$ cat config.mk
export PLATFORM = ihp-sg13g2
export DESIGN_NAME = muldiv_seq
export DESIGN_NICKNAME = d
export VERILOG_FILES = /design/src/rtl/muldiv_seq_pkg.sv /design/src/rtl/muldiv_seq_twos.sv /design/src/rtl/muldiv_seq.sv
export SDC_FILE = /design/constraint.sdc
export NUM_CORES = 1
export LEC_CHECK = 0
export BUFFER_PORTS_ARGS = -buffer_cell sg13g2_buf_4
export CAP_MARGIN = 30
export CORE_AREA = 20 20 352 355
export CTS_CLUSTER_SIZE = 7
export DETAILED_ROUTE_END_ITERATION = 7
export DIE_AREA = 0 0 372 375
export SYNTH_ARGS = -nofsm -noshare
export SYNTH_HDL_FRONTEND = slang
export SYNTH_SLANG_ARGS = --single-unit
$ cat constraint.sdc
create_clock -name clk -period 5.4 [get_ports clk]
set_clock_uncertainty 0.05 [all_clocks]
set_input_delay 1.08 -clock clk [delete_from_list [all_inputs] [get_ports clk]]
set_output_delay 1.08 -clock clk [all_outputs]
set_load 0.01 [all_outputs]
$ cat src/rtl/muldiv_seq_pkg.sv
// Opcode and FSM state encodings shared by the iterative multiply/divide unit.
package muldiv_seq_pkg;

    typedef enum logic [1:0] {
        MD_OP_MUL  = 2'd0,
        MD_OP_IMUL = 2'd1,
        MD_OP_DIV  = 2'd2,
        MD_OP_IDIV = 2'd3
    } md_op_e;

    typedef enum logic [2:0] {
        MD_ST_IDLE = 3'd0,
        MD_ST_PREP = 3'd1,
        MD_ST_CALC = 3'd2,
        MD_ST_FIX  = 3'd3,
        MD_ST_DONE = 3'd4
    } md_state_e;

    function automatic logic md_is_signed(input md_op_e op);
        return (op == MD_OP_IMUL) || (op == MD_OP_IDIV);
    endfunction

    function automatic logic md_is_div(input md_op_e op);
        return (op == MD_OP_DIV) || (op == MD_OP_IDIV);
    endfunction

endpackage

$ cat src/rtl/muldiv_seq_twos.sv
// Conditional two's-complement negate; doubles as absolute value when neg is the sign bit.
module twos_abs #(
    parameter int WIDTH = 32
) (
    input  logic [WIDTH-1:0] val,
    input  logic             neg,
    output logic [WIDTH-1:0] res
);
    localparam logic [WIDTH-1:0] ONE = WIDTH'(1);

    assign res = neg ? (~val + ONE) : val;
endmodule

$ cat src/rtl/muldiv_seq.sv
// Iterative radix-2 MUL/IMUL/DIV/IDIV unit with EDX:EAX-style double-width operands
// and a valid/ready handshake on both sides.
module muldiv_seq
    import muldiv_seq_pkg::*;
#(
    parameter int WIDTH = 32
) (
    input  logic             clk,
    input  logic             rst_n,
    input  logic             flush,
    input  logic             in_valid,
    output logic             in_ready,
    input  logic [1:0]       op,
    input  logic [WIDTH-1:0] opnd_hi,
    input  logic [WIDTH-1:0] opnd_lo,
    input  logic [WIDTH-1:0] opnd_src,
    output logic             out_valid,
    input  logic             out_ready,
    output logic [WIDTH-1:0] res_lo,
    output logic [WIDTH-1:0] res_hi,
    output logic             res_cf_of,
    output logic             res_de,
    output logic             busy
);
    localparam int CW = $clog2(WIDTH);
    localparam logic [CW-1:0]    CNT_INIT = CW'(WIDTH - 1);
    localparam logic [WIDTH-1:0] HALF     = {1'b1, {(WIDTH-1){1'b0}}};

    md_state_e          state, state_nxt;
    md_op_e             op_q;
    logic [2*WIDTH-1:0] dvd_q, acc, a_raw, a_mag, acc_step, prod;
    logic [WIDTH-1:0]   src_q, opb, b_mag, quot, rem, sub;
    logic [WIDTH:0]     add_sum, shl;
    logic [CW-1:0]      cnt;
    logic               sign_q, sign_r, is_div, is_sgn, a_neg, b_neg;
    logic               early_de, accept, q_bit, idiv_ovf, cf_of;

    assign is_div = md_is_div(op_q);
    assign is_sgn = md_is_signed(op_q);
    assign accept = in_valid & in_ready;

    // PREP: multiplicand is sign/zero-extended so one 2W abs serves both op classes
    assign a_raw = is_div ? dvd_q
                          : {{WIDTH{is_sgn & dvd_q[WIDTH-1]}}, dvd_q[WIDTH-1:0]};
    assign a_neg = is_sgn & a_raw[2*WIDTH-1];
    assign b_neg = is_sgn & src_q[WIDTH-1];

    twos_abs #(.WIDTH(2*WIDTH)) u_abs_a (.val(a_raw), .neg(a_neg), .res(a_mag));
    twos_abs #(.WIDTH(WIDTH))   u_abs_b (.val(src_q), .neg(b_neg), .res(b_mag));

    assign early_de = is_div & ((b_mag == '0) | (a_mag[2*WIDTH-1:WIDTH] >= b_mag));

    // CALC: acc holds {partial, multiplier} for MUL and {remainder, quotient} for DIV
    assign add_sum = {1'b0, acc[2*WIDTH-1:WIDTH]} + {1'b0, opb};
    assign shl     = {acc[2*WIDTH-1:WIDTH], acc[WIDTH-1]};
    assign q_bit   = shl >= {1'b0, opb};
    assign sub     = shl[WIDTH-1:0] - opb;

    always_comb begin
        acc_step = acc;
        if (is_div) begin
            acc_step = q_bit ? {sub, acc[WIDTH-2:0], 1'b1}
                             : {shl[WIDTH-1:0], acc[WIDTH-2:0], 1'b0};
        end else begin
            acc_step = acc[0] ? {add_sum, acc[WIDTH-1:1]}
                              : {1'b0, acc[2*WIDTH-1:WIDTH], acc[WIDTH-1:1]};
        end
    end

    // FIX: sign restoration and range checks
    twos_abs #(.WIDTH(2*WIDTH)) u_neg_p (.val(acc), .neg(sign_q), .res(prod));
    twos_abs #(.WIDTH(WIDTH))   u_neg_q (.val(acc[WIDTH-1:0]), .neg(sign_q), .res(quot));
    twos_abs #(.WIDTH(WIDTH))   u_neg_r (.val(acc[2*WIDTH-1:WIDTH]), .neg(sign_r), .res(rem));

    assign idiv_ovf = (op_q == MD_OP_IDIV) &
                      (sign_q ? (acc[WIDTH-1:0] > HALF) : (acc[WIDTH-1:0] >= HALF));
    assign cf_of = (op_q == MD_OP_MUL) ? (prod[2*WIDTH-1:WIDTH] != '0)
                                       : (prod[2*WIDTH-1:WIDTH] != {WIDTH{prod[WIDTH-1]}});

    always_ff @(posedge clk or negedge rst_n) begin
        if (!rst_n) state <= MD_ST_IDLE;
        else        state <= state_nxt;
    end

    always_comb begin
        state_nxt = state;
        if (flush) begin
            state_nxt = MD_ST_IDLE;
        end else begin
            case (state)
                MD_ST_IDLE: if (accept) state_nxt = MD_ST_PREP;
                MD_ST_PREP: state_nxt = early_de ? MD_ST_DONE : MD_ST_CALC;
                MD_ST_CALC: if (cnt == '0) state_nxt = MD_ST_FIX;
                MD_ST_FIX:  state_nxt = MD_ST_DONE;
                MD_ST_DONE: if (out_ready) state_nxt = in_valid ? MD_ST_PREP : MD_ST_IDLE;
                default:    state_nxt = MD_ST_IDLE;
            endcase
        end
    end

    always_comb begin
        in_ready  = ~flush & ((state == MD_ST_IDLE) | ((state == MD_ST_DONE) & out_ready));
        busy      = state != MD_ST_IDLE;
        out_valid = state == MD_ST_DONE;
    end

    always_ff @(posedge clk) begin
        if (accept) begin
            op_q  <= md_op_e'(op);
            dvd_q <= {opnd_hi, opnd_lo};
            src_q <= opnd_src;
        end
        case (state)
            MD_ST_PREP: begin
                acc    <= is_div ? a_mag : {{WIDTH{1'b0}}, b_mag};
                opb    <= is_div ? b_mag : a_mag[WIDTH-1:0];
                cnt    <= CNT_INIT;
                sign_q <= a_neg ^ b_neg;
                sign_r <= a_neg;
            end
            MD_ST_CALC: begin
                acc <= acc_step;
                cnt <= cnt - CW'(1);
            end
            default: ;
        endcase
    end

    always_ff @(posedge clk or negedge rst_n) begin
        if (!rst_n) begin
            res_lo    <= '0;
            res_hi    <= '0;
            res_cf_of <= 1'b0;
            res_de    <= 1'b0;
        end else if (!flush) begin
            if (state == MD_ST_PREP && early_de) begin
                res_lo    <= '0;
                res_hi    <= '0;
                res_cf_of <= 1'b0;
                res_de    <= 1'b1;
            end else if (state == MD_ST_FIX) begin
                if (is_div) begin
                    res_lo    <= idiv_ovf ? '0 : quot;
                    res_hi    <= idiv_ovf ? '0 : rem;
                    res_cf_of <= 1'b0;
                    res_de    <= idiv_ovf;
                end else begin
                    res_lo    <= prod[WIDTH-1:0];
                    res_hi    <= prod[2*WIDTH-1:WIDTH];
                    res_cf_of <= cf_of;
                    res_de    <= 1'b0;
                end
            end
        end
    end
endmodule

$ cat ihp-sg13g2_excerpts/config.mk
# From ihp-sg13g2/config.mk (excerpt)
# A value set with ?= is a default, which the design's own settings replace.
export DONT_USE_CELLS += \
sg13g2_lgcp_1 \
sg13g2_sighold \
sg13g2_slgcp_1 \
sg13g2_dfrbp_2
export IO_PLACER_V ?= Metal2
export IO_PLACER_H ?= Metal3
export CORE_MARGIN ?= 17.5
export PLACE_DENSITY ?= 0.65
export MIN_ROUTING_LAYER    ?= Metal2
export MAX_ROUTING_LAYER    ?= Metal5
$ cat ihp-sg13g2_excerpts/tech.lef
# From ihp-sg13g2/lef/sg13g2_tech.lef (excerpt)
LAYER Metal1
  TYPE ROUTING ;
  DIRECTION HORIZONTAL ;
  PITCH 0.42 ;
  WIDTH 0.16 ;
END Metal1
LAYER Metal2
  TYPE ROUTING ;
  DIRECTION VERTICAL ;
  PITCH 0.48 ;
  WIDTH 0.20 ;
END Metal2
LAYER Metal3
  TYPE ROUTING ;
  DIRECTION HORIZONTAL ;
  PITCH 0.42 ;
  WIDTH 0.20 ;
END Metal3
LAYER Metal4
  TYPE ROUTING ;
  DIRECTION VERTICAL ;
  PITCH 0.48 ;
  WIDTH 0.20 ;
END Metal4
LAYER Metal5
  TYPE ROUTING ;
  DIRECTION HORIZONTAL ;
  PITCH 0.42 ;
  WIDTH 0.20 ;
END Metal5
# From ihp-sg13g2/lef/sg13g2_stdcell.lef (excerpt)
SITE CoreSite
  CLASS CORE ;
  SIZE 0.48 BY 3.78 ;
END CoreSite
$ cat ihp-sg13g2_excerpts/setRC.tcl
# From ihp-sg13g2/setRC.tcl (excerpt)
# Resistance in kohm and capacitance in pF, per um of wire. Final timing uses extracted values instead.
set_layer_rc -layer Metal2 -resistance 2.53519E-03 -capacitance 1.69121E-04
set_layer_rc -layer Metal3 -resistance 1.54329E-03 -capacitance 1.82832E-04
set_layer_rc -layer Metal4 -resistance 6.31424E-04 -capacitance 1.66454E-04
set_layer_rc -layer Metal5 -resistance 6.84051E-04 -capacitance 8.57431E-05
set_wire_rc -signal -resistance 2.07259E-03 -capacitance 1.73072E-04
set_wire_rc -clock -resistance 2.48603E-03 -capacitance 1.44812E-04
$ cat ihp-sg13g2_excerpts/cells.lib
/* Excerpt of the cell library that the flow read, with its values unchanged. Cells: for some kinds
   of gate, the type with the most total area after synthesis of the first run. Some cells of the
   worst setup path after layout of the first run are included. Delay tables are given for some arcs
   of that path, cut to the rows and columns near its slews and loads. Further tables are examples,
   with their first few index points only. Everything else is left out. */
/* ihp-sg13g2/lib/sg13g2_stdcell_typ_1p20V_25C.lib */
library (sg13g2_stdcell_typ_1p20V_25C) {
  delay_model : table_lookup;
  capacitive_load_unit (1,pf);
  leakage_power_unit : "1pW";
  time_unit : "1ns";
  voltage_unit : "1V";
  input_threshold_pct_fall : 50;
  input_threshold_pct_rise : 50;
  nom_temperature : 25;
  nom_voltage : 1.2;
  output_threshold_pct_fall : 50;
  output_threshold_pct_rise : 50;
  slew_lower_threshold_pct_fall : 20;
  slew_lower_threshold_pct_rise : 20;
  slew_upper_threshold_pct_fall : 80;
  slew_upper_threshold_pct_rise : 80;
  operating_conditions (sg13g2_stdcell_typ_1p20V_25C) {
    process : 1;
    temperature : 25;
    voltage : 1.2;
  }
  lu_table_template (TIMING_DELAY_7x7ds1) {
    variable_1 : input_net_transition;
    variable_2 : total_output_net_capacitance;
  }
  power_lut_template (passive_POWER_7x1ds1) {
    variable_1 : input_transition_time;
  }
  cell (sg13g2_dfrbpq_1) {
    area : 48.9888;
    cell_leakage_power : 510.516;
    pin (Q) {
      direction : "output";
      function : "IQ";
    }
    pin (CLK) {
      direction : "input";
      capacitance : 0.00276968;
      internal_power () {
        rise_power (passive_POWER_7x1ds1) {
          index_1 ("0.0186, 0.0966");
          values ( \
            "0.0110468, 0.0106605" \
          );
        }
      }
    }
    pin (D) {
      direction : "input";
      capacitance : 0.00141962;
    }
    pin (RESET_B) {
      direction : "input";
      capacitance : 0.00508666;
    }
    ff (IQ,IQN) {
      clear : "RESET_B'";
      clocked_on : "CLK";
      next_state : "D";
    }
  }
  cell (sg13g2_mux2_1) {
    area : 18.144;
    cell_leakage_power : 246.339;
    pin (X) {
      direction : "output";
      function : "(!S*A0)+(S*A1)";
      timing () {
        related_pin : "A0";
        timing_sense : positive_unate;
        timing_type : combinational;
        cell_fall (TIMING_DELAY_7x7ds1) {
          index_1 ("0.0186, 0.0966");
          index_2 ("0.001, 0.0234");
          values ( \
            "0.0971854, 0.171616", \
            "0.128783, 0.204304" \
          );
        }
      }
    }
    pin (A0) {
      direction : "input";
      capacitance : 0.00278055;
    }
    pin (A1) {
      direction : "input";
      capacitance : 0.00288461;
    }
    pin (S) {
      direction : "input";
      capacitance : 0.00505031;
    }
  }
  cell (sg13g2_nand2_1) {
    area : 7.2576;
    cell_leakage_power : 81.2456;
    pin (Y) {
      direction : "output";
      function : "!(A*B)";
    }
    pin (A) {
      direction : "input";
      capacitance : 0.00288593;
    }
    pin (B) {
      direction : "input";
      capacitance : 0.00297812;
    }
  }
  cell (sg13g2_nand4_1) {
    area : 10.8864;
    pin (Y) {
      direction : "output";
      function : "!(A*B*C*D)";
      timing () {
        related_pin : "D";
        timing_sense : negative_unate;
        timing_type : combinational;
        cell_fall (TIMING_DELAY_7x7ds1) {
          index_1 ("0.174, 0.3294");
          index_2 ("0.001, 0.0234");
          values ( \
            "0.1265, 0.313436", \
            "0.15249, 0.354015" \
          );
        }
      }
    }
    pin (A) {
      direction : "input";
      capacitance : 0.00287103;
    }
    pin (B) {
      direction : "input";
      capacitance : 0.00301034;
    }
    pin (C) {
      direction : "input";
      capacitance : 0.00302907;
    }
    pin (D) {
      direction : "input";
      capacitance : 0.00299934;
    }
  }
  cell (sg13g2_nor4_1) {
    area : 10.8864;
    pin (Y) {
      direction : "output";
      function : "!(A+B+C+D)";
      timing () {
        related_pin : "C";
        timing_sense : negative_unate;
        timing_type : combinational;
        cell_rise (TIMING_DELAY_7x7ds1) {
          index_1 ("0.0186, 0.0966, 0.174");
          index_2 ("0.001, 0.0234");
          values ( \
            "0.0976314, 0.364548", \
            "0.121566, 0.390387", \
            "0.138547, 0.414868" \
          );
        }
      }
    }
    pin (A) {
      direction : "input";
      capacitance : 0.00298675;
    }
    pin (B) {
      direction : "input";
      capacitance : 0.003003;
    }
    pin (C) {
      direction : "input";
      capacitance : 0.00297233;
    }
    pin (D) {
      direction : "input";
      capacitance : 0.00283259;
    }
  }
  cell (sg13g2_o21ai_1) {
    area : 9.072;
    cell_leakage_power : 126.64;
    pin (Y) {
      direction : "output";
      function : "!((A1+A2)*B1)";
      timing () {
        related_pin : "A2";
        timing_sense : negative_unate;
        timing_type : combinational;
        cell_rise (TIMING_DELAY_7x7ds1) {
          index_1 ("0.0966, 0.174");
          index_2 ("0.001, 0.0234, 0.039");
          values ( \
            "0.0878974, 0.251992, 0.359716", \
            "0.108542, 0.286795, 0.394957" \
          );
        }
      }
    }
    pin (A1) {
      direction : "input";
      capacitance : 0.00337155;
    }
    pin (A2) {
      direction : "input";
      capacitance : 0.0033406;
    }
    pin (B1) {
      direction : "input";
      capacitance : 0.00320963;
    }
  }
  cell (sg13g2_xnor2_1) {
    area : 14.5152;
    cell_leakage_power : 194.767;
    pin (Y) {
      direction : "output";
      function : "!(A^B)";
      timing () {
        related_pin : "B";
        timing_sense : non_unate;
        timing_type : combinational;
        cell_rise (TIMING_DELAY_7x7ds1) {
          index_1 ("0.0186, 0.0966, 0.174, 0.3294");
          index_2 ("0.001, 0.0234");
          values ( \
            "0.04714, 0.18021", \
            "0.0754391, 0.216223", \
            "0.0931871, 0.250497", \
            "0.117208, 0.310498" \
          );
        }
      }
    }
    pin (A) {
      direction : "input";
      capacitance : 0.00562179;
    }
    pin (B) {
      direction : "input";
      capacitance : 0.00508831;
    }
  }
}
# Use of the excerpt's cells after synthesis of the first run
[synth_cell_usage]
columns = ["lib_cell", "count", "area_um2"]
rows = [
  ["dfrbpq_1", 270, 13227.0],
  ["xnor2_1", 227, 3295.0],
  ["mux2_1", 177, 3211.5],
  ["o21ai_1", 330, 2993.8],
  ["nand2_1", 288, 2090.2],
  ["nor4_1", 44, 479.0],
  ["nand4_1", 28, 304.8],
  ["other types (34)", 1553, 14934.0],
  ["total", 2917, 40535.2],
]

# Slew, load and delay along the final worst setup path of the first run
# Loads are pin plus wire capacitance. Wire resistance can move a delay away from a plain table lookup.
[layout_launch]
kind = "flip-flop to flip-flop"
launch_clock_arrival_ns = 0.2775
[layout_path_arcs]
columns = ["lib_cell", "pins", "edge_in_out", "wire_delay_in_ns", "input_slew_ns", "output_load_pF", "arc_delay_ns"]
rows = [
  ["dfrbpq_1", "CLK->Q", "rise->fall", 0.0000, 0.0235, 0.0362, 0.2395],
  ["or4_1", "A->X", "fall->fall", 0.0004, 0.1160, 0.0187, 0.2858],
  ["nor4_2", "D->Y", "fall->rise", 0.0003, 0.0950, 0.0140, 0.1653],
  ["nand4_1", "D->Y", "rise->fall", 0.0001, 0.1779, 0.0174, 0.2637],
  ["nor4_2", "D->Y", "fall->rise", 0.0002, 0.2216, 0.0198, 0.2346],
  ["nand4_1", "B->Y", "rise->fall", 0.0003, 0.2348, 0.0440, 0.4972],
  ["nor2_1", "A->Y", "fall->rise", 0.0020, 0.5014, 0.0118, 0.2085],
  ["nand2_1", "B->Y", "rise->fall", 0.0002, 0.1694, 0.0376, 0.2552],
  ["buf_1", "A->X", "fall->fall", 0.0010, 0.2279, 0.0301, 0.1889],
  ["buf_1", "A->X", "fall->fall", 0.0006, 0.1007, 0.0439, 0.1883],
  ["o21ai_1", "A2->Y", "fall->rise", 0.0011, 0.1408, 0.0064, 0.1409],
  ["xnor2_1", "B->Y", "rise->rise", 0.0001, 0.1116, 0.0142, 0.1638],
  ["and4_1", "D->X", "rise->rise", 0.0002, 0.1525, 0.0049, 0.1970],
  ["nand4_1", "C->Y", "rise->fall", 0.0000, 0.0496, 0.0060, 0.1297],
  ["nor4_1", "C->Y", "fall->rise", 0.0001, 0.1342, 0.0039, 0.1655],
  ["and3_1", "C->X", "rise->rise", 0.0000, 0.1422, 0.0488, 0.2915],
  ["a21oi_1", "A2->Y", "rise->fall", 0.0023, 0.2063, 0.0382, 0.2831],
  ["nor2b_1", "B_N->Y", "fall->fall", 0.0020, 0.2427, 0.0061, 0.1388],
  ["mux2_1", "A0->X", "fall->fall", 0.0001, 0.0380, 0.0017, 0.1073],
]
[layout_capture]
arrival_time_ns = 4.4330
required_time_ns = 5.5098
path_slack_ns = 1.0768

==> metrics.cfg, run 1 <==
[status]
status=finished clean

[synthesis]
syn_avg_cell_area_um2=13.90
ys_warn_count=1
ys_seq_area_frac=0.3263
yosys_register_bits=270
syn_area_um2=40540
synthDistinctLibCells=41
syn_inst=2917
synth-main-ff-cell=dfrbpq_1

[setup_path]
cp-start-kind=flip-flop
worst_path_most_repeated_cell=nand4_1
cpPeakStageDelay_ps=500
cp.arrival_ps=4430
slowest_stage=nand4_1
reg2reg_from=acc[1]
crit_type=reg -> reg
startpoint=acc[1]
cp.required_ps=5510
endpoint_kind=flip-flop
path_cells=or4_1, nor4_2, nand4_1, nor4_2, nand4_1, nor2_1, nand2_1, buf_1, buf_1, o21ai_1, xnor2_1, and4_1, nand4_1, nor4_1, and3_1, a21oi_1, nor2b_1, mux2_1
cp_max_fo=8

[die]
taps=0
io_pins=172
die_x_um=372
dieArea_um2=139500
core_um2=109100
num_rows=87
start_util=0.3716
fp.dieH_um=375

[place]
dp_cells=3153
dp_hpwl_mm=85.38
place_congestion=0.5344
port_buffers=171

[layout]
finalNonFillerCells=3203
layout_common_cells=o21ai_1 (330), nand2_1 (288), dfrbpq_1 (270), nor2_1 (264), buf_1 (242)
final_common_cell=o21ai_1
area_growth_pct=10.93
drive_above_1_share=0.07649
nets=3306
antenna_cells=0

[sta]
rsz0062_at_grt=no
setup_viol=0
min_period_ps=4323
final.setup.tns_ps=0
drv_fanout=0
fmax_mhz=231.3
hold-worst-slack_ps=236.1
relSlewSlack=0.7202
slew_viol_final=0
hold_viol_final=0
finalCritPeriodShare=0.8006
worstMarginPinSlew_ps=701.5

[drt]
routed_wirelength_mm=102.7
viasPerCell=6.458
drt_iter0_markers=1301
vias=20680
wl_per_cell_um=32.06
drcViolationCount=0
first_pass_iters=5
postRouteAntennaNets=0

[hold_path]
hold_path.class=reg -> reg
hp-start=res_de

[clocking]
clock_sinks=270
cts_htree_levels=3
clock_latency_ps=280
cts_resized=0
postCtsSetupRepairBufs=0
cts_root_buf=buf_16
clk_pin_slew_ps=20
cts_tree=done
cts_made_buffers=48
clockBufferDepth=3
cts_hold_buf=0

[global_routing]
grt_first_pass_wirelength_mm=151.1
grt_max_degree=9
antenna_found_initial=0
grtUsageTotal=0.09379
grt_overflow=0
first_global_vias=20570

[flow_run]
max_cap_viol_count=0

final cells by class:
| cell class | count | area (µm²) |
|---|---|---|
| fill | 6852 | 64110 |
| timing repair buffer | 413 | 4238 |
| inverter | 96 | 529.8 |
| clock buffer | 50 | 2246 |
| sequential | 270 | 13230 |
| multi-input combinational | 2173 | 23270 |
| tie | 201 | 1459 |
critical path: cells and delay by family, from the launching register on:
kind | cells | cell delay, ps
AND/OR/NAND/NOR | 12 | 2850
AO/OA/AOI/OAI | 2 | 420
buffers and inverters | 2 | 380
flip-flops | 1 | 240
XOR/XNOR | 1 | 160
multiplexers | 1 | 110
path summary, 6_finish.rpt:
path | end | slack [ps] | depth (start not counted)
min in group asynchronous | res_hi[7] | 950 | 1
hold reg to reg | res_de | 240 | 2
hold / removal | res_de | 240 | 2
max in group asynchronous | res_lo[16] | 3430 | 5
setup / recovery | res_cf_of | 1080 | 18
setup reg to reg | res_cf_of | 1080 | 18
metal layers:
| layer | share of wire | wire, µm | global-route usage | up-vias |
|---|---|---|---|---|
| Metal1 | - | - | - | 10430 |
| Metal2 | 0.45 | 46330 | 0.2040 | 9593 |
| Metal3 | 0.50 | 50850 | 0.1696 | 636 |
| Metal4 | 0.050 | 5106 | 0.003555 | 27 |
| Metal5 | 0.0041 | 419 | 0.0006840 | - |
through the flow:
stage                 util  instance area [µm²]  worst slack (ps)
floorplan                -                41990              2225
global placement    0.3917                42720              1199
detailed placement  0.3917                42720              1230
CTS                 0.4123                44970              1216
global route        0.4123                44970             774.9
finish              0.4123                44970              1077
logic make-up (layout without fill, tap and decap cells):
logic type      Yosys count  in the layout  share of synthesized area
xor+xnor                294            294                     0.1053
flops                   270            270                     0.3263
buf+inv                 473            559                    0.09955
other cells               1            201                  0.0001790
compound gates          679            679                     0.1690
mux                     180            180                    0.08205
simple gates           1020           1020                     0.2176
sequential cells by signal (all words and copies together), names as in the netlist:
| name | count |
|---|---|
| acc | 64 |
| dvd_q | 64 |
| opb | 32 |
| res_hi | 32 |
| res_lo | 32 |
| src_q | 32 |
| cnt | 5 |
| state | 3 |
| op_q | 2 |
| res_cf_of | 1 |
| res_de | 1 |
| sign_q | 1 |
| sign_r | 1 |
synth_stat cells (56+ instances only):
cell / number / share of area
inv_1: 92 / 0.012
mux2_1: 177 / 0.079
dfrbpq_1: 270 / 0.33
xnor2_1: 227 / 0.081
buf_1: 272 / 0.049
a21o_1: 64 / 0.020
a22oi_1: 56 / 0.015
xor2_1: 67 / 0.024
nor2_1: 264 / 0.047
a21oi_1: 163 / 0.036
or2_1: 58 / 0.013
nand2_1: 288 / 0.052
a221oi_1: 62 / 0.022
nor3_1: 64 / 0.014
nand3_1: 56 / 0.013
o21ai_1: 330 / 0.074
Power of run 1 is left out: the tool's default activity adds up to more than one toggle a clock period on the data nets, which glitch-free logic cannot reach.
==> inputs of run 2 (changes only) <==
==> constraint.sdc (replaced) <==
create_clock -name clk -period 4.06 [get_ports clk]
set_clock_uncertainty 0.05 [all_clocks]
set_input_delay 0.812 -clock clk [delete_from_list [all_inputs] [get_ports clk]]
set_output_delay 0.812 -clock clk [all_outputs]
set_load 0.01 [all_outputs]
==> metrics.cfg, run 2 (same netlist as run 1, synthesis figures left out) <==
[setup_path]
rrSetupSlack_ps=320  ; was 1080 ps
reg2reg_depth=17  ; was 18
crit_type=reg -> reg  ; unchanged
reg2reg_from=acc[1]  ; unchanged
cp-start-kind=flip-flop  ; unchanged
cp.required_ps=4180  ; was 5510 ps
cp.arrival_ps=3860  ; was 4430 ps
startpoint=acc[1]  ; unchanged
endpoint_kind=flip-flop  ; unchanged
cp_max_fo=7  ; was 8

[drt]
vias=20850  ; was 20,680
drcViolationCount=0  ; unchanged
wl_per_cell_um=32.34  ; was 32.06 µm
postRouteAntennaNets=0  ; unchanged
routed_wirelength_mm=104.1  ; was 102.7 mm
viasPerCell=6.475  ; was 6.458
first_pass_iters=5  ; unchanged
drt_iter0_markers=1294  ; was 1,301

[die]
taps=0  ; unchanged
dieArea_um2=139500  ; unchanged
fp.dieH_um=375  ; unchanged
start_util=0.3716  ; unchanged
io_pins=172  ; unchanged
die_x_um=372  ; unchanged
core_um2=109100  ; unchanged
num_rows=87  ; unchanged

[sta]
finalCritPeriodShare=0.9212  ; was 0.8006
fmax_mhz=267.4  ; was 231.3 MHz
drv_fanout=0  ; unchanged
hold-worst-slack_ps=238.9  ; was 236.1 ps
hold_viol_final=0  ; unchanged
final.setup.tns_ps=0  ; unchanged
slew_viol_final=0  ; unchanged
min_period_ps=3740  ; was 4323 ps
setup_viol=0  ; unchanged
worstMarginPinSlew_ps=742.1  ; was 701.5 ps
rsz0062_at_grt=no  ; unchanged
relSlewSlack=0.7040  ; was 0.7202

[hold_path]
hp-start=res_de  ; unchanged
hold_path.class=reg -> reg  ; unchanged
hold_depth=2  ; unchanged

[clocking]
cts_root_buf=buf_16  ; unchanged
clockBufferDepth=3  ; unchanged
cts_tree=done  ; unchanged
clock_sinks=270  ; unchanged
cts_made_buffers=48  ; unchanged
cts_resized=0  ; unchanged
cts_htree_levels=3  ; unchanged
clock_latency_ps=290  ; was 280 ps
clk_pin_slew_ps=20  ; about the same

[layout]
top_regs=acc x64, dvd_q x64  ; unchanged
nets=3323  ; was 3,306
final_common_cell=o21ai_1  ; unchanged
finalNonFillerCells=3220  ; was 3,203
layout_common_cells=o21ai_1 (330), nand2_1 (288), dfrbpq_1 (270), nor2_1 (264), buf_1 (246)  ; was o21ai_1 (330), nand2_1 (288), dfrbpq_1 (270), nor2_1 (264), buf_1 (242)
drive_above_1_share=0.08012  ; was 0.07649
area_growth_pct=11.34  ; was 10.93%
antenna_cells=0  ; unchanged

[global_routing]
grt_overflow=0  ; unchanged
grtUsageTotal=0.09517  ; was 0.09379
grt_first_pass_wirelength_mm=152.8  ; was 151.1 mm
antenna_found_initial=0  ; unchanged
grt_max_degree=9  ; unchanged
first_global_vias=20680  ; was 20,570

[status]
status=finished clean  ; unchanged

[place]
place_congestion=0.5290  ; was 0.5344
dp_cells=3168  ; was 3,153
port_buffers=171  ; unchanged
dp_hpwl_mm=86.28  ; was 85.38 mm

[flow_run]
max_cap_viol_count=0  ; unchanged

run 2: worst max-delay path, stage by stage (launching register included):
cell,delay [ps]
dfrbpq_1,230
or4_1,290
nor4_2,160
nand4_1,240
nor4_2,250
nand4_1,380
buf_1,200
nor3_1,440
a21oi_1,180
xnor2_1,260
and4_1,200
nand4_1,130
nor4_1,160
and3_1,160
nand2_1,60
a21oi_1,80
nor2b_1,50
mux2_1,100
run 2: metal layers:
metal	vias to the layer above	global-route usage	wire length, µm
Metal4	17	0.003256	5872
Metal2	9612	0.2083	46680
Metal3	758	0.1720	51480
Metal5	-	0	113
Metal1	10460	-	-
run 2: per-stage QoR:
| stage | worst slack, ps | area, µm² | util |
|---|---|---|---|
| floorplan | 885.0 | 41990 | - |
| global placement | 373.4 | 42870 | 0.3931 |
| detailed placement | 331.7 | 42870 | 0.3931 |
| CTS | 320.0 | 45120 | 0.4137 |
| global route | 44.38 | 45140 | 0.4138 |
| finish | 320.0 | 45140 | 0.4138 |
run 2: layout make-up:
cell class,instances,area [µm²]
fill,6889,63940
multi-input combinational,2173,23270
sequential,270,13230
timing repair buffer,430,4405
clock buffer,50,2246
tie,201,1459
inverter,96,529.8
run 2: timing repair:
item,CTS,global route
setup buffers,0,2
hold buffers,0,0
endpoints found under the setup margin,0,2
run 2: path summary, 6_finish.rpt:
| kind | endpoint |
|---|---|
| setup / recovery | res_cf_of |
| hold / removal | res_de |
| setup reg to reg | res_cf_of |
| hold reg to reg | res_de |
| max in group asynchronous | res_lo[3] |
| min in group asynchronous | res_hi[14] |
Power of run 2 is left out for the same reason.
==> inputs of run 3 (changes only) <==
--- a/config.mk
+++ b/config.mk
@@ -5,6 +5,7 @@
 export SDC_FILE = /design/constraint.sdc
 export NUM_CORES = 1
 export LEC_CHECK = 0
+export ABC_CLOCK_PERIOD_IN_PS = 3450
 export BUFFER_PORTS_ARGS = -buffer_cell sg13g2_buf_4
 export CAP_MARGIN = 30
 export CORE_AREA = 20 20 352 355
==> constraint.sdc (replaced) <==
create_clock -name clk -period 3.45 [get_ports clk]
set_clock_uncertainty 0.05 [all_clocks]
set_input_delay 0.69 -clock clk [delete_from_list [all_inputs] [get_ports clk]]
set_output_delay 0.69 -clock clk [all_outputs]
set_load 0.01 [all_outputs]
==> metrics.cfg, run 3 (same netlist as run 1, synthesis figures left out) <==
[die]
fp.dieH_um=375  ; unchanged
die_x_um=372  ; unchanged
taps=0  ; unchanged
core_um2=109100  ; unchanged
start_util=0.3716  ; unchanged
num_rows=87  ; unchanged
dieArea_um2=139500  ; unchanged
io_pins=172  ; unchanged

[drt]
postRouteAntennaNets=0  ; unchanged
top_layer=Metal5  ; unchanged
wl_metal4_mm=5.888  ; was 5.872 mm
first_pass_iters=5  ; unchanged
wl_per_cell_um=31.49  ; was 32.34 µm
vias=21480  ; was 20,850
drcViolationCount=0  ; unchanged
viasPerCell=6.393  ; was 6.475
wl_metal3_mm=51.76  ; was 51.48 mm
routed_wirelength_mm=105.8  ; was 104.1 mm
drt_iter0_markers=1384  ; was 1,294
metal2_length_mm=47.89  ; was 46.68 mm

[setup_path]
cp-start-kind=flip-flop  ; unchanged
crit_type=reg -> reg  ; unchanged
cp.arrival_ps=3370  ; was 3860 ps
endpoint_kind=flip-flop  ; unchanged
cp_max_fo=8  ; was 7
reg2reg_from=acc[48]  ; was acc[1]
reg2reg_to=acc[62]  ; was res_cf_of
cp.required_ps=3520  ; was 4180 ps
rrSetupSlack_ps=150  ; was 320 ps
reg2reg_depth=18  ; was 17

[hold_path]
hold_path.class=reg -> reg  ; unchanged
hold_depth=2  ; unchanged
hp-start=res_de  ; unchanged
worstHoldEndpoint=res_de  ; unchanged

[layout]
multi_input_area_um2=23430  ; was 23,270 µm²
fill_cells=6792  ; was 6,889
antenna_cells=0  ; unchanged
nets=3463  ; was 3,323
layout_common_cells=buf_1 (358), o21ai_1 (330), nand2_1 (286), dfrbpq_1 (268), nor2_1 (261)  ; was o21ai_1 (330), nand2_1 (288), dfrbpq_1 (270), nor2_1 (264), buf_1 (246)
area_growth_pct=14.77  ; was 11.34%
final_common_cell=buf_1  ; was o21ai_1
top_regs=acc x64, dvd_q x64  ; unchanged
final-seq-area_um2=13230  ; about the same
drive_above_1_share=0.09345  ; was 0.08012

[place]
place_congestion=0.5430  ; was 0.5290
port_buffers=171  ; unchanged
dp_hpwl_mm=87.22  ; was 86.28 mm

[global_routing]
grtUsageTotal=0.09611  ; was 0.09517
antenna_found_initial=0  ; unchanged
grt_first_pass_wirelength_mm=154.8  ; was 152.8 mm
first_global_vias=21170  ; was 20,680
grt_max_degree=9  ; unchanged
grt_overflow=0  ; unchanged

[sta]
setup_viol=0  ; unchanged
drv_fanout=0  ; unchanged
worstMarginPinSlew_ps=541.2  ; was 742.1 ps
relSlewSlack=0.7842  ; was 0.7040
hold_viol_final=0  ; unchanged
slew_viol_final=0  ; unchanged
fmax_mhz=302.8  ; was 267.4 MHz
finalCritPeriodShare=0.9573  ; was 0.9212
hold-worst-slack_ps=245.4  ; was 238.9 ps
min_period_ps=3303  ; was 3740 ps

[clocking]
clk_pin_slew_ps=20  ; about the same
cts_tree=done  ; unchanged
cts_htree_levels=3  ; unchanged
clock_sinks=270  ; unchanged
cts_made_buffers=48  ; unchanged
clock_latency_ps=280  ; was 290 ps
cts_hold_buf=0  ; unchanged
clockBufferDepth=3  ; unchanged
cts_root_buf=buf_16  ; unchanged

[flow_run]
max_cap_viol_count=0  ; unchanged

[status]
status=finished clean  ; unchanged

run 3: worst max path at each step:
stage          cells after the start  slack, ps    endpoint     start
5_1_grt                           22        -20  res_hi[30]  src_q[2]
3_3_place_gp                      20        130  res_lo[26]  dvd_q[2]
4_1_cts                           20          4   res_lo[1]  src_q[1]
2_1_floorplan                     26        270  res_lo[23]  src_q[0]
3_5_place_dp                      20       -140  res_lo[27]  src_q[1]
6_report                          18        150     acc[62]   acc[48]
run 3: per-stage QoR:
step                setup slack [ps]  area (µm²)    util  TNS, ps  cells
floorplan                      275.0       41990       -        0   3117
global placement               132.8       43630  0.4000        0   3258
detailed placement            -144.2       43640  0.4001    -1755   3259
CTS                            3.950       45980  0.4215        0   3318
global route                  -23.49       46520  0.4265   -293.7   3360
finish                         147.5       46520  0.4265        0   3360
run 3: critical path, stage by stage (launching register included):
cell	delay [ps]
dfrbpq_1	300
and2_1	190
or3_1	100
a221oi_1	100
nor4_2	320
nor4_1	110
or2_1	160
nor3_2	120
a221oi_1	80
o21ai_1	210
nand4_1	230
a221oi_1	250
or3_1	180
a221oi_1	80
buf_2	110
a21o_1	130
o21ai_1	160
a21o_1	120
nand3_1	150
run 3: layer usage:
| metal | global-route usage | up-vias |
|---|---|---|
| Metal5 | 0.0006596 | - |
| Metal4 | 0.002031 | 17 |
| Metal3 | 0.1728 | 776 |
| Metal2 | 0.2120 | 9925 |
| Metal1 | - | 10760 |
run 3: layout make-up:
| type | count | share of cell area |
|---|---|---|
| multi-input cells | 2173 | 0.5036 |
| flip-flops and latches | 270 | 0.2844 |
| repair buffers | 570 | 0.1209 |
| clock buffers | 50 | 0.04828 |
| tie cells | 201 | 0.03136 |
| inverters | 96 | 0.01143 |
run 3: timing repair:
action,4_1_cts,5_1_grt
endpoints found under the setup margin,16,70
setup buffers,9,42
resized for setup,4,34
pin swaps,8,37
Power of run 3 is left out for the same reason.
